==> config.mk <==
export PLATFORM = ihp-sg13g2
export DESIGN_NAME = serial_adder
export DESIGN_NICKNAME = d
export VERILOG_FILES = /design/src/rtl/serial_adder_pkg.sv /design/src/rtl/serial_adder_full_add_dataflow.sv /design/src/rtl/serial_adder.sv
export SDC_FILE = /design/constraint.sdc
export NUM_CORES = 1
export LEC_CHECK = 0
export ABC_AREA = 1
export BUFFER_PORTS_ARGS = -buffer_cell sg13g2_buf_2
export CELL_PAD_IN_SITES_DETAIL_PLACEMENT = 1
export CELL_PAD_IN_SITES_GLOBAL_PLACEMENT = 1
export CORE_MARGIN = 25
export CORE_UTILIZATION = 44
export DETAILED_ROUTE_END_ITERATION = 8
export GPL_TIMING_DRIVEN = 0
export PLACE_DENSITY_LB_ADDON = 0.15
export SYNTH_ARGS = -nofsm -noshare
export SYNTH_HDL_FRONTEND = slang
export SYNTH_SLANG_ARGS = --single-unit
==> constraint.sdc <==
create_clock -name clk -period 1.14 [get_ports clk]
set_input_delay 0.171 -clock clk [delete_from_list [all_inputs] [get_ports clk]]
set_output_delay 0.171 -clock clk [all_outputs]
set_load 0.05 [all_outputs]
==> src/rtl/serial_adder_pkg.sv <==
// Shared definitions for the bit-serial adder.
//   state_t : FSM state encoding (IDLE=0, RUN=1, DONE=2); the unused
//             encoding 3 is treated as IDLE by the top level.
package serial_adder_pkg;

    typedef enum logic [1:0] {
        IDLE = 2'd0,
        RUN  = 2'd1,
        DONE = 2'd2
    } state_t;

endpackage

==> src/rtl/serial_adder_full_add_dataflow.sv <==
// Single-bit full adder cell, pure combinational.
// Ports:
//   a, b      : operand bits
//   carry_in  : carry into this bit
//   sum       : a ^ b ^ carry_in
//   carry     : majority(a, b, carry_in)
module full_add_dataflow (
    input  logic a,
    input  logic b,
    input  logic carry_in,
    output logic sum,
    output logic carry
);

    assign sum   = a ^ b ^ carry_in;
    assign carry = (a & b) | (a & carry_in) | (b & carry_in);

endmodule

==> src/rtl/serial_adder.sv <==
// Bit-serial adder: sums two WIDTH-bit operands plus carry_in, one bit per
// clock, LSB first, using a single full_add_dataflow cell.
// Ports:
//   clk, rst_n          : clock (rising edge), async active-low reset
//   in_valid / in_ready : operand handshake (a, b, carry_in)
//   out_valid / out_ready : result handshake (sum, carry_out)
//   sum                 : registered a+b+carry_in mod 2^WIDTH
//   carry_out           : registered carry out of bit WIDTH-1
// Latency: accept on edge E0 -> out_valid after edge E0+WIDTH.
module serial_adder
    import serial_adder_pkg::*;
#(
    parameter int unsigned WIDTH = 8
) (
    input  logic             clk,
    input  logic             rst_n,
    input  logic             in_valid,
    output logic             in_ready,
    input  logic [WIDTH-1:0] a,
    input  logic [WIDTH-1:0] b,
    input  logic             carry_in,
    output logic             out_valid,
    input  logic             out_ready,
    output logic [WIDTH-1:0] sum,
    output logic             carry_out
);

    localparam int unsigned     CNT_W    = $clog2(WIDTH);
    localparam logic [CNT_W-1:0] LAST_CNT = CNT_W'(WIDTH - 1);

    state_t           state_q;
    state_t           state_nxt;
    state_t           state_dec;

    logic [CNT_W-1:0] cnt_q;
    logic [WIDTH-1:0] a_sh;
    logic [WIDTH-1:0] b_sh;
    logic [WIDTH-1:0] sum_sh;
    logic             carry_q;

    logic             fa_sum;
    logic             fa_carry;
    logic [WIDTH-1:0] sum_sh_nxt;

    full_add_dataflow u_fa (
        .a        (a_sh[0]),
        .b        (b_sh[0]),
        .carry_in (carry_q),
        .sum      (fa_sum),
        .carry    (fa_carry)
    );

    assign sum_sh_nxt = {fa_sum, sum_sh[WIDTH-1:1]};

    // Unused encoding behaves exactly like IDLE everywhere downstream.
    always_comb begin
        state_dec = IDLE;
        case (state_q)
            RUN:     state_dec = RUN;
            DONE:    state_dec = DONE;
            default: state_dec = IDLE;
        endcase
    end

    assign in_ready  = (state_dec == IDLE);
    assign out_valid = (state_dec == DONE);

    always_ff @(posedge clk or negedge rst_n) begin
        if (!rst_n) begin
            state_q <= IDLE;
        end else begin
            state_q <= state_nxt;
        end
    end

    always_comb begin
        state_nxt = state_dec;
        case (state_dec)
            IDLE: if (in_valid)            state_nxt = RUN;
            RUN:  if (cnt_q == LAST_CNT)   state_nxt = DONE;
            DONE: if (out_ready)           state_nxt = IDLE;
            default:                       state_nxt = IDLE;
        endcase
    end

    always_ff @(posedge clk or negedge rst_n) begin
        if (!rst_n) begin
            cnt_q     <= '0;
            a_sh      <= '0;
            b_sh      <= '0;
            sum_sh    <= '0;
            carry_q   <= 1'b0;
            sum       <= '0;
            carry_out <= 1'b0;
        end else begin
            case (state_dec)
                IDLE: begin
                    if (in_valid) begin
                        a_sh    <= a;
                        b_sh    <= b;
                        carry_q <= carry_in;
                        cnt_q   <= '0;
                    end
                end
                RUN: begin
                    sum_sh  <= sum_sh_nxt;
                    a_sh    <= {1'b0, a_sh[WIDTH-1:1]};
                    b_sh    <= {1'b0, b_sh[WIDTH-1:1]};
                    carry_q <= fa_carry;
                    cnt_q   <= cnt_q + 1'b1;
                    // Output regs only change on the final bit, so no
                    // partial result is ever visible on sum/carry_out.
                    if (cnt_q == LAST_CNT) begin
                        sum       <= sum_sh_nxt;
                        carry_out <= fa_carry;
                    end
                end
                default: ;
            endcase
        end
    end

endmodule

==> ihp-sg13g2_excerpts/config.mk <==
# Excerpt of ihp-sg13g2/config.mk
# The design's config.mk overrides what is set with ?=.
export DONT_USE_CELLS += \
sg13g2_lgcp_1 \
sg13g2_sighold \
sg13g2_slgcp_1 \
sg13g2_dfrbp_2
export CORE_MARGIN ?= 17.5
export PLACE_DENSITY ?= 0.65
export MIN_ROUTING_LAYER    ?= Metal2
export MAX_ROUTING_LAYER    ?= Metal5
==> ihp-sg13g2_excerpts/tech.lef <==
# Excerpt of ihp-sg13g2/lef/sg13g2_tech.lef
LAYER Metal1
  TYPE ROUTING ;
  DIRECTION HORIZONTAL ;
  PITCH 0.42 ;
  WIDTH 0.16 ;
END Metal1
LAYER Metal2
  TYPE ROUTING ;
  DIRECTION VERTICAL ;
  PITCH 0.48 ;
  WIDTH 0.20 ;
END Metal2
LAYER Metal3
  TYPE ROUTING ;
  DIRECTION HORIZONTAL ;
  PITCH 0.42 ;
  WIDTH 0.20 ;
END Metal3
LAYER Metal4
  TYPE ROUTING ;
  DIRECTION VERTICAL ;
  PITCH 0.48 ;
  WIDTH 0.20 ;
END Metal4
LAYER Metal5
  TYPE ROUTING ;
  DIRECTION HORIZONTAL ;
  PITCH 0.42 ;
  WIDTH 0.20 ;
END Metal5
# Excerpt of ihp-sg13g2/lef/sg13g2_stdcell.lef
SITE CoreSite
  CLASS CORE ;
  SIZE 0.48 BY 3.78 ;
END CoreSite
==> ihp-sg13g2_excerpts/setRC.tcl <==
# Excerpt of ihp-sg13g2/setRC.tcl
# kohm/um and pF/um, for estimates until the routed wires are extracted.
set_layer_rc -layer Metal2 -resistance 2.53519E-03 -capacitance 1.69121E-04
set_layer_rc -layer Metal3 -resistance 1.54329E-03 -capacitance 1.82832E-04
set_layer_rc -layer Metal4 -resistance 6.31424E-04 -capacitance 1.66454E-04
set_layer_rc -layer Metal5 -resistance 6.84051E-04 -capacitance 8.57431E-05
set_wire_rc -signal -resistance 2.07259E-03 -capacitance 1.73072E-04
set_wire_rc -clock -resistance 2.48603E-03 -capacitance 1.44812E-04
==> ihp-sg13g2_excerpts/cells.lib <==
/* Excerpt of the cell library that the flow read, with its values unchanged. Cells: for some kinds
   of gate, the type with the most instances after synthesis. Some cells of the worst setup path
   after layout are included. Some of that path's arcs have their delay table, in full. Everything
   else is left out. */
/* ihp-sg13g2/lib/sg13g2_stdcell_typ_1p20V_25C.lib */
library (sg13g2_stdcell_typ_1p20V_25C) {
  delay_model : table_lookup;
  capacitive_load_unit (1,pf);
  leakage_power_unit : "1pW";
  time_unit : "1ns";
  voltage_unit : "1V";
  input_threshold_pct_fall : 50;
  input_threshold_pct_rise : 50;
  nom_temperature : 25;
  nom_voltage : 1.2;
  output_threshold_pct_fall : 50;
  output_threshold_pct_rise : 50;
  slew_lower_threshold_pct_fall : 20;
  slew_lower_threshold_pct_rise : 20;
  slew_upper_threshold_pct_fall : 80;
  slew_upper_threshold_pct_rise : 80;
  operating_conditions (sg13g2_stdcell_typ_1p20V_25C) {
    process : 1;
    temperature : 25;
    voltage : 1.2;
  }
  lu_table_template (TIMING_DELAY_7x7ds1) {
    variable_1 : input_net_transition;
    variable_2 : total_output_net_capacitance;
  }
  cell (sg13g2_buf_8) {
    area : 23.5872;
    pin (X) {
      direction : "output";
      function : "A";
      timing () {
        related_pin : "A";
        timing_sense : positive_unate;
        timing_type : combinational;
        cell_fall (TIMING_DELAY_7x7ds1) {
          index_1 ("0.0186, 0.0966, 0.174, 0.3294, 0.6408, 1.263, 2.5074");
          index_2 ("0.001, 0.1872, 0.312, 0.5184, 0.864, 1.44, 2.4");
          values ( \
            "0.0630408, 0.128584, 0.164302, 0.222447, 0.319423, 0.480942, 0.749679", \
            "0.100198, 0.166951, 0.202729, 0.260967, 0.357986, 0.519298, 0.787991", \
            "0.124937, 0.193854, 0.229647, 0.287936, 0.384826, 0.546217, 0.814808", \
            "0.160674, 0.234479, 0.270332, 0.328381, 0.425315, 0.58644, 0.855168", \
            "0.209615, 0.292884, 0.329405, 0.386781, 0.483137, 0.643491, 0.912004", \
            "0.270826, 0.368124, 0.405768, 0.465241, 0.5607, 0.720198, 0.98756", \
            "0.347584, 0.465706, 0.509064, 0.569767, 0.666411, 0.82741, 1.09411" \
          );
        }
      }
    }
    pin (A) {
      direction : "input";
      capacitance : 0.00856578;
    }
  }
  cell (sg13g2_dfrbpq_1) {
    area : 48.9888;
    cell_leakage_power : 510.516;
    pin (Q) {
      direction : "output";
      function : "IQ";
    }
    pin (CLK) {
      direction : "input";
      capacitance : 0.00276968;
    }
    pin (D) {
      direction : "input";
      capacitance : 0.00141962;
    }
    pin (RESET_B) {
      direction : "input";
      capacitance : 0.00508666;
    }
    ff (IQ,IQN) {
      clear : "RESET_B'";
      clocked_on : "CLK";
      next_state : "D";
    }
  }
  cell (sg13g2_inv_1) {
    area : 5.4432;
    cell_leakage_power : 63.0032;
    pin (Y) {
      direction : "output";
      function : "!(A)";
    }
    pin (A) {
      direction : "input";
      capacitance : 0.00286745;
    }
  }
  cell (sg13g2_inv_4) {
    area : 10.8864;
    pin (Y) {
      direction : "output";
      function : "!(A)";
      timing () {
        related_pin : "A";
        timing_sense : negative_unate;
        timing_type : combinational;
        cell_rise (TIMING_DELAY_7x7ds1) {
          index_1 ("0.0186, 0.0966, 0.174, 0.3294, 0.6408, 1.263, 2.5074");
          index_2 ("0.001, 0.0936, 0.156, 0.2592, 0.432, 0.72, 1.2");
          values ( \
            "0.01671, 0.0844096, 0.127816, 0.19952, 0.319393, 0.519524, 0.852236", \
            "0.031066, 0.126824, 0.17191, 0.243966, 0.363921, 0.563875, 0.897199", \
            "0.0379709, 0.16034, 0.210845, 0.285806, 0.406411, 0.6062, 0.939507", \
            "0.0459545, 0.212193, 0.275806, 0.363018, 0.491678, 0.694287, 1.02737", \
            "0.0547583, 0.287164, 0.373185, 0.487323, 0.642389, 0.864387, 1.20605", \
            "0.0626853, 0.384039, 0.507319, 0.662527, 0.868879, 1.14411, 1.53181", \
            "0.0663318, 0.503964, 0.678712, 0.903827, 1.19042, 1.56368, 2.05668" \
          );
        }
      }
    }
    pin (A) {
      direction : "input";
      capacitance : 0.0112211;
    }
  }
  cell (sg13g2_nand2_1) {
    area : 7.2576;
    cell_leakage_power : 81.2456;
    pin (Y) {
      direction : "output";
      function : "!(A*B)";
    }
    pin (A) {
      direction : "input";
      capacitance : 0.00288593;
    }
    pin (B) {
      direction : "input";
      capacitance : 0.00297812;
    }
  }
  cell (sg13g2_o21ai_1) {
    area : 9.072;
    cell_leakage_power : 126.64;
    pin (Y) {
      direction : "output";
      function : "!((A1+A2)*B1)";
    }
    pin (A1) {
      direction : "input";
      capacitance : 0.00337155;
    }
    pin (A2) {
      direction : "input";
      capacitance : 0.0033406;
    }
    pin (B1) {
      direction : "input";
      capacitance : 0.00320963;
    }
  }
}
# ---- Use of the excerpt's cells after synthesis
# lib_cell n area_um2
set synth_cell_usage {}
lappend synth_cell_usage {nand2_1 45 326.6}
lappend synth_cell_usage {o21ai_1 42 381.0}
lappend synth_cell_usage {dfrbpq_1 38 1861.6}
lappend synth_cell_usage {inv_1 18 98.0}
lappend synth_cell_usage {buf_8 1 23.6}
lappend synth_cell_usage {inv_4 1 10.9}
lappend synth_cell_usage {{other types (10)} 48 433.6}
lappend synth_cell_usage {{all cells} 193 3135.3}

# ---- Worst setup path after layout, arc by arc
# Loads are pin plus wire capacitance. Wire resistance can move a delay away from a plain table lookup.
dict set report layout_launch {
  path_type {reg2reg}
  launch_clock_arrival_ns 0.2247
}
# lib_cell arc edges input_wire_delay_ns in_slew_ns load_pF arc_delay_ns
set layout_arcs {}
lappend layout_arcs {dfrbpq_2 {CLK to Q} {rise to fall} 0.0000 0.0398 0.0115 0.1913}
lappend layout_arcs {inv_4 {A to Y} {fall to rise} 0.0001 0.0311 0.0171 0.0315}
lappend layout_arcs {nand2_2 {A to Y} {rise to fall} 0.0003 0.0262 0.0208 0.0740}
lappend layout_arcs {buf_8 {A to X} {fall to fall} 0.0002 0.0726 0.0428 0.1036}
lappend layout_arcs {nor3_2 {A to Y} {fall to rise} 0.0002 0.0320 0.0199 0.1585}
lappend layout_arcs {buf_8 {A to X} {rise to rise} 0.0003 0.1598 0.0422 0.1303}
lappend layout_arcs {buf_8 {A to X} {rise to rise} 0.0004 0.0391 0.0145 0.0711}
lappend layout_arcs {buf_4 {A to X} {rise to rise} 0.0001 0.0216 0.0412 0.1051}
lappend layout_arcs {nand2_2 {A to Y} {rise to fall} 0.0002 0.0558 0.0055 0.0486}
lappend layout_arcs {o21ai_1 {B1 to Y} {fall to rise} 0.0001 0.0350 0.0026 0.0369}
dict set report layout_capture {
  arrival_ns 1.1774
  t_required_ns 1.2403
  path_slack_ns 0.0629
}

==> impl_metrics.env <==
export IMPL_synth_xor_area_share=0.00926
export IMPL_whs_path_depth=2
export IMPL_wl_metal4_um=67
export IMPL_setup_viol=0
export IMPL_reg2regPathDepth=9
export IMPL_power_density_nw_per_um2=1400
export IMPL_numCtsBuffers=9
export IMPL_synthCells=193
export IMPL_synth_seq_cells=38
export IMPL_finalWirelength_mm=6.79
export IMPL_place_congestion=0.492
export IMPL_num_rows=21
export IMPL_syn_to_final_growth_pct=23.3
export IMPL_synth_comb_area_leader="simple AND/OR/NAND/NOR gates"
export IMPL_routed_wl_metal3_mm=2.81
export IMPL_path_clk_slew_ps=40
export IMPL_setup_ws_ps=62.9
export IMPL_start_util=0.473
export IMPL_power_frac_clock=0.111
export IMPL_muxShareOfSynthArea=0
export IMPL_period_needed_ps=1080
export IMPL_min_path_type="primary input to flip-flop"
export IMPL_n_fill_cell=448
export IMPL_worst_setup_path_end_kind="flip-flop"
export IMPL_yosysMostFrequentCell="nand2_1"
export IMPL_yosysTopAreaCell="dfrbpq_1"
export IMPL_grt_pass1_wl_mm=10.6
export IMPL_core_um2=6630
export IMPL_routed_top_layer="Metal4"
export IMPL_hp_start="out_ready"
export IMPL_clock_sinks=38
export IMPL_grt_max_degree=9
export IMPL_drtIter0Drc=70
export IMPL_syn_nets=214
export IMPL_nets=277
export IMPL_cp_start_kind="flip-flop"
export IMPL_p_switching_w=0.00169
export IMPL_grt_pass1_vias=1618
export IMPL_vias=1470
export IMPL_wl_metal2_mm=3.91
export IMPL_synth_compound_area_frac=0.142
export IMPL_maxCapViolCount=0
export IMPL_synth_area_leaders="dfrbpq_1 (59%), o21ai_1 (12%), nand2_1 (10%)"
export IMPL_cp_startpoint="state_q[1]"
export IMPL_worst_path_buf_inv=5
export IMPL_holdBufCountCts=0
export IMPL_leakagePower_nw=172
export IMPL_tightest_slew_ps=239
export IMPL_insertedDiodeCount=0
export IMPL_intPower_w=0.00374
export IMPL_worstSkewPairLatency_ps=230
export IMPL_post_route_drc_count=0
export IMPL_drive_gt1_frac=0.246
export IMPL_cts_root_buffer="buf_4"
export IMPL_clockBufferDepth=2
export IMPL_fp_dieH_um=134
export IMPL_grt_overflow=0
export IMPL_irDropWorstVdd_v=0.0132
export IMPL_fin_area_um2=3860
export IMPL_cts_tree="built"
export IMPL_routed_via_density=5.74
export IMPL_dp_hpwl_mm=5.16
export IMPL_fin_crit_sh=0.945
export IMPL_relSlewSlack=0.905
export IMPL_synth_avg_cell_area_um2=16.2
export IMPL_grt_antenna_before_repair=0
export IMPL_worst_path_most_repeated_cell="buf_8"
export IMPL_worstPathRequired_ps=1240
export IMPL_taps=0
export IMPL_dieWidth_um=134
export IMPL_report_final_hold_viol_count=0
export IMPL_yosys_warnings=1
export IMPL_hold_ws_ps=87.4
export IMPL_ys_seq_area_frac=0.594
export IMPL_yosys_area_share_simple=0.188
export IMPL_crit_family="buffers and inverters"
export IMPL_drv_fanout=0
export IMPL_ys_types=16
export IMPL_ant_nets=0
export IMPL_clock_skew_ps=4.05
export IMPL_pre_cts_slack_ps=-312
export IMPL_p_comb_frac=0.353
export IMPL_netlist_area_um2=3140
export IMPL_seq_power_share=0.536
export IMPL_drv_slew=0
export IMPL_crit_cells=9
export IMPL_path_cells="inv_4, nand2_2, buf_8, nor3_2, buf_8, buf_8, buf_4, nand2_2, o21ai_1"
export IMPL_track_usage=0.0540
export IMPL_crit_type="flip-flop to flip-flop"
export IMPL_cp_slowest_cell="dfrbpq_2"
export IMPL_cp_arrival_ps=1180
export IMPL_status="finished, final reports clean"
export IMPL_htree_levels=3
export IMPL_switching_share=0.311
export IMPL_fmax_mhz=928
export IMPL_critical_path_max_stage_delay_ps=190
export IMPL_synthFlopType="dfrbpq_1"
export IMPL_dieArea_um2=18100
export IMPL_io_buffers=31
export IMPL_r2r_start="state_q[1]"
export IMPL_wl_per_cell_um=26.5
export IMPL_drt_pass1_iterations=4
export IMPL_cp_max_fo=8
export IMPL_post_dp_cell_area_um2=3550
export IMPL_synthTopCellsByCount="nand2_1 (45), o21ai_1 (42), dfrbpq_1 (38)"
export IMPL_ioPinCount=32
export IMPL_synth_top_area_share=0.594
worst paths after layout:
path | slack (ps) | end
worst max-delay path | 60 | sum[0]
worst min-delay path | 90 | state_q[1]
worst max register to register | 60 | sum[0]
worst min register to register | 290 | cnt_q[2]
max in group asynchronous | 340 | a_sh[5]
min in group asynchronous | 280 | sum[7]
power by group through the flow:
stage	logic [W]	clock network, W	registers [W]
finish	0.00191	0.000602	0.00291
CTS	0.00182	0.000610	0.00291
detailed placement	0.00170	0	0.00292
global placement	0.00154	0	0.00289
global route	0.00214	0.000673	0.00296
floorplan	0.000928	0	0.00310
per-layer routing:
layer | up-vias | track usage
Metal1 | 773 | -
Metal2 | 687 | 0.142
Metal3 | 10 | 0.0812
Metal4 | 0 | 0
Metal5 | - | 0
cells in the final DEF (no fill, tap or decap), types with 2 or more instances in the layout:
cell type  instances
a21oi_1            7
buf_1             17
buf_2             33
buf_4             12
buf_8              9
dfrbpq_1          36
dfrbpq_2           2
inv_1             19
nand2_1           45
nand2_2            2
nand2b_1          14
nor2_1            10
nor2_2             2
o21ai_1           42
xnor2_1            2
layout make-up:
class / instances / area [um^2] / share of cell area
Multi-Input combinational cell: 126 / 1070 / 0.277
Inverter: 19 / 111 / 0.0286
Timing Repair Buffer: 53 / 555 / 0.144
Clock inverter: 2 / 10.9 / 0.00282
Sequential cell: 38 / 1870 / 0.483
Clock buffer: 9 / 131 / 0.0338
Buffer: 9 / 123 / 0.0319
stage by stage:
stage | utilization | TNS [ps] | cells | total power, W
global route | 0.583 | -18.3 | 256 | 0.00577
global placement | 0.516 | 0 | 224 | 0.00443
finish | 0.583 | 0 | 256 | 0.00543
CTS | 0.569 | 0 | 252 | 0.00534
floorplan | - | 0 | 193 | 0.00403
detailed placement | 0.535 | -6220 | 241 | 0.00463
kinds of logic (layout without fill, tap and decap cells):
logic type | after synthesis | in the layout
and+or+nand+nor | 75 | 75
buffers and inverters | 29 | 92
AOI/OAI and AO/OA | 49 | 49
xor gates and xnor gates | 2 | 2
DFF | 38 | 38
what timing repair did:
| item | in CTS | in global routing |
|---|---|---|
| setup buffers | 0 | 5 |
| endpoints found under the hold margin | 0 | 0 |
| pin swaps | 0 | 3 |
| resized for setup | 19 | 10 |
| endpoints found under the setup margin | 29 | 24 |
registers in the layout (all words and copies together) (netlist names):
signal / cells
carry_q: 1
cnt_q: 3
sum: 8
sum_sh: 7
carry_out: 1
state_q: 2
a_sh: 8
b_sh: 8
No activity file was read; power rests on OpenSTA's default activity.
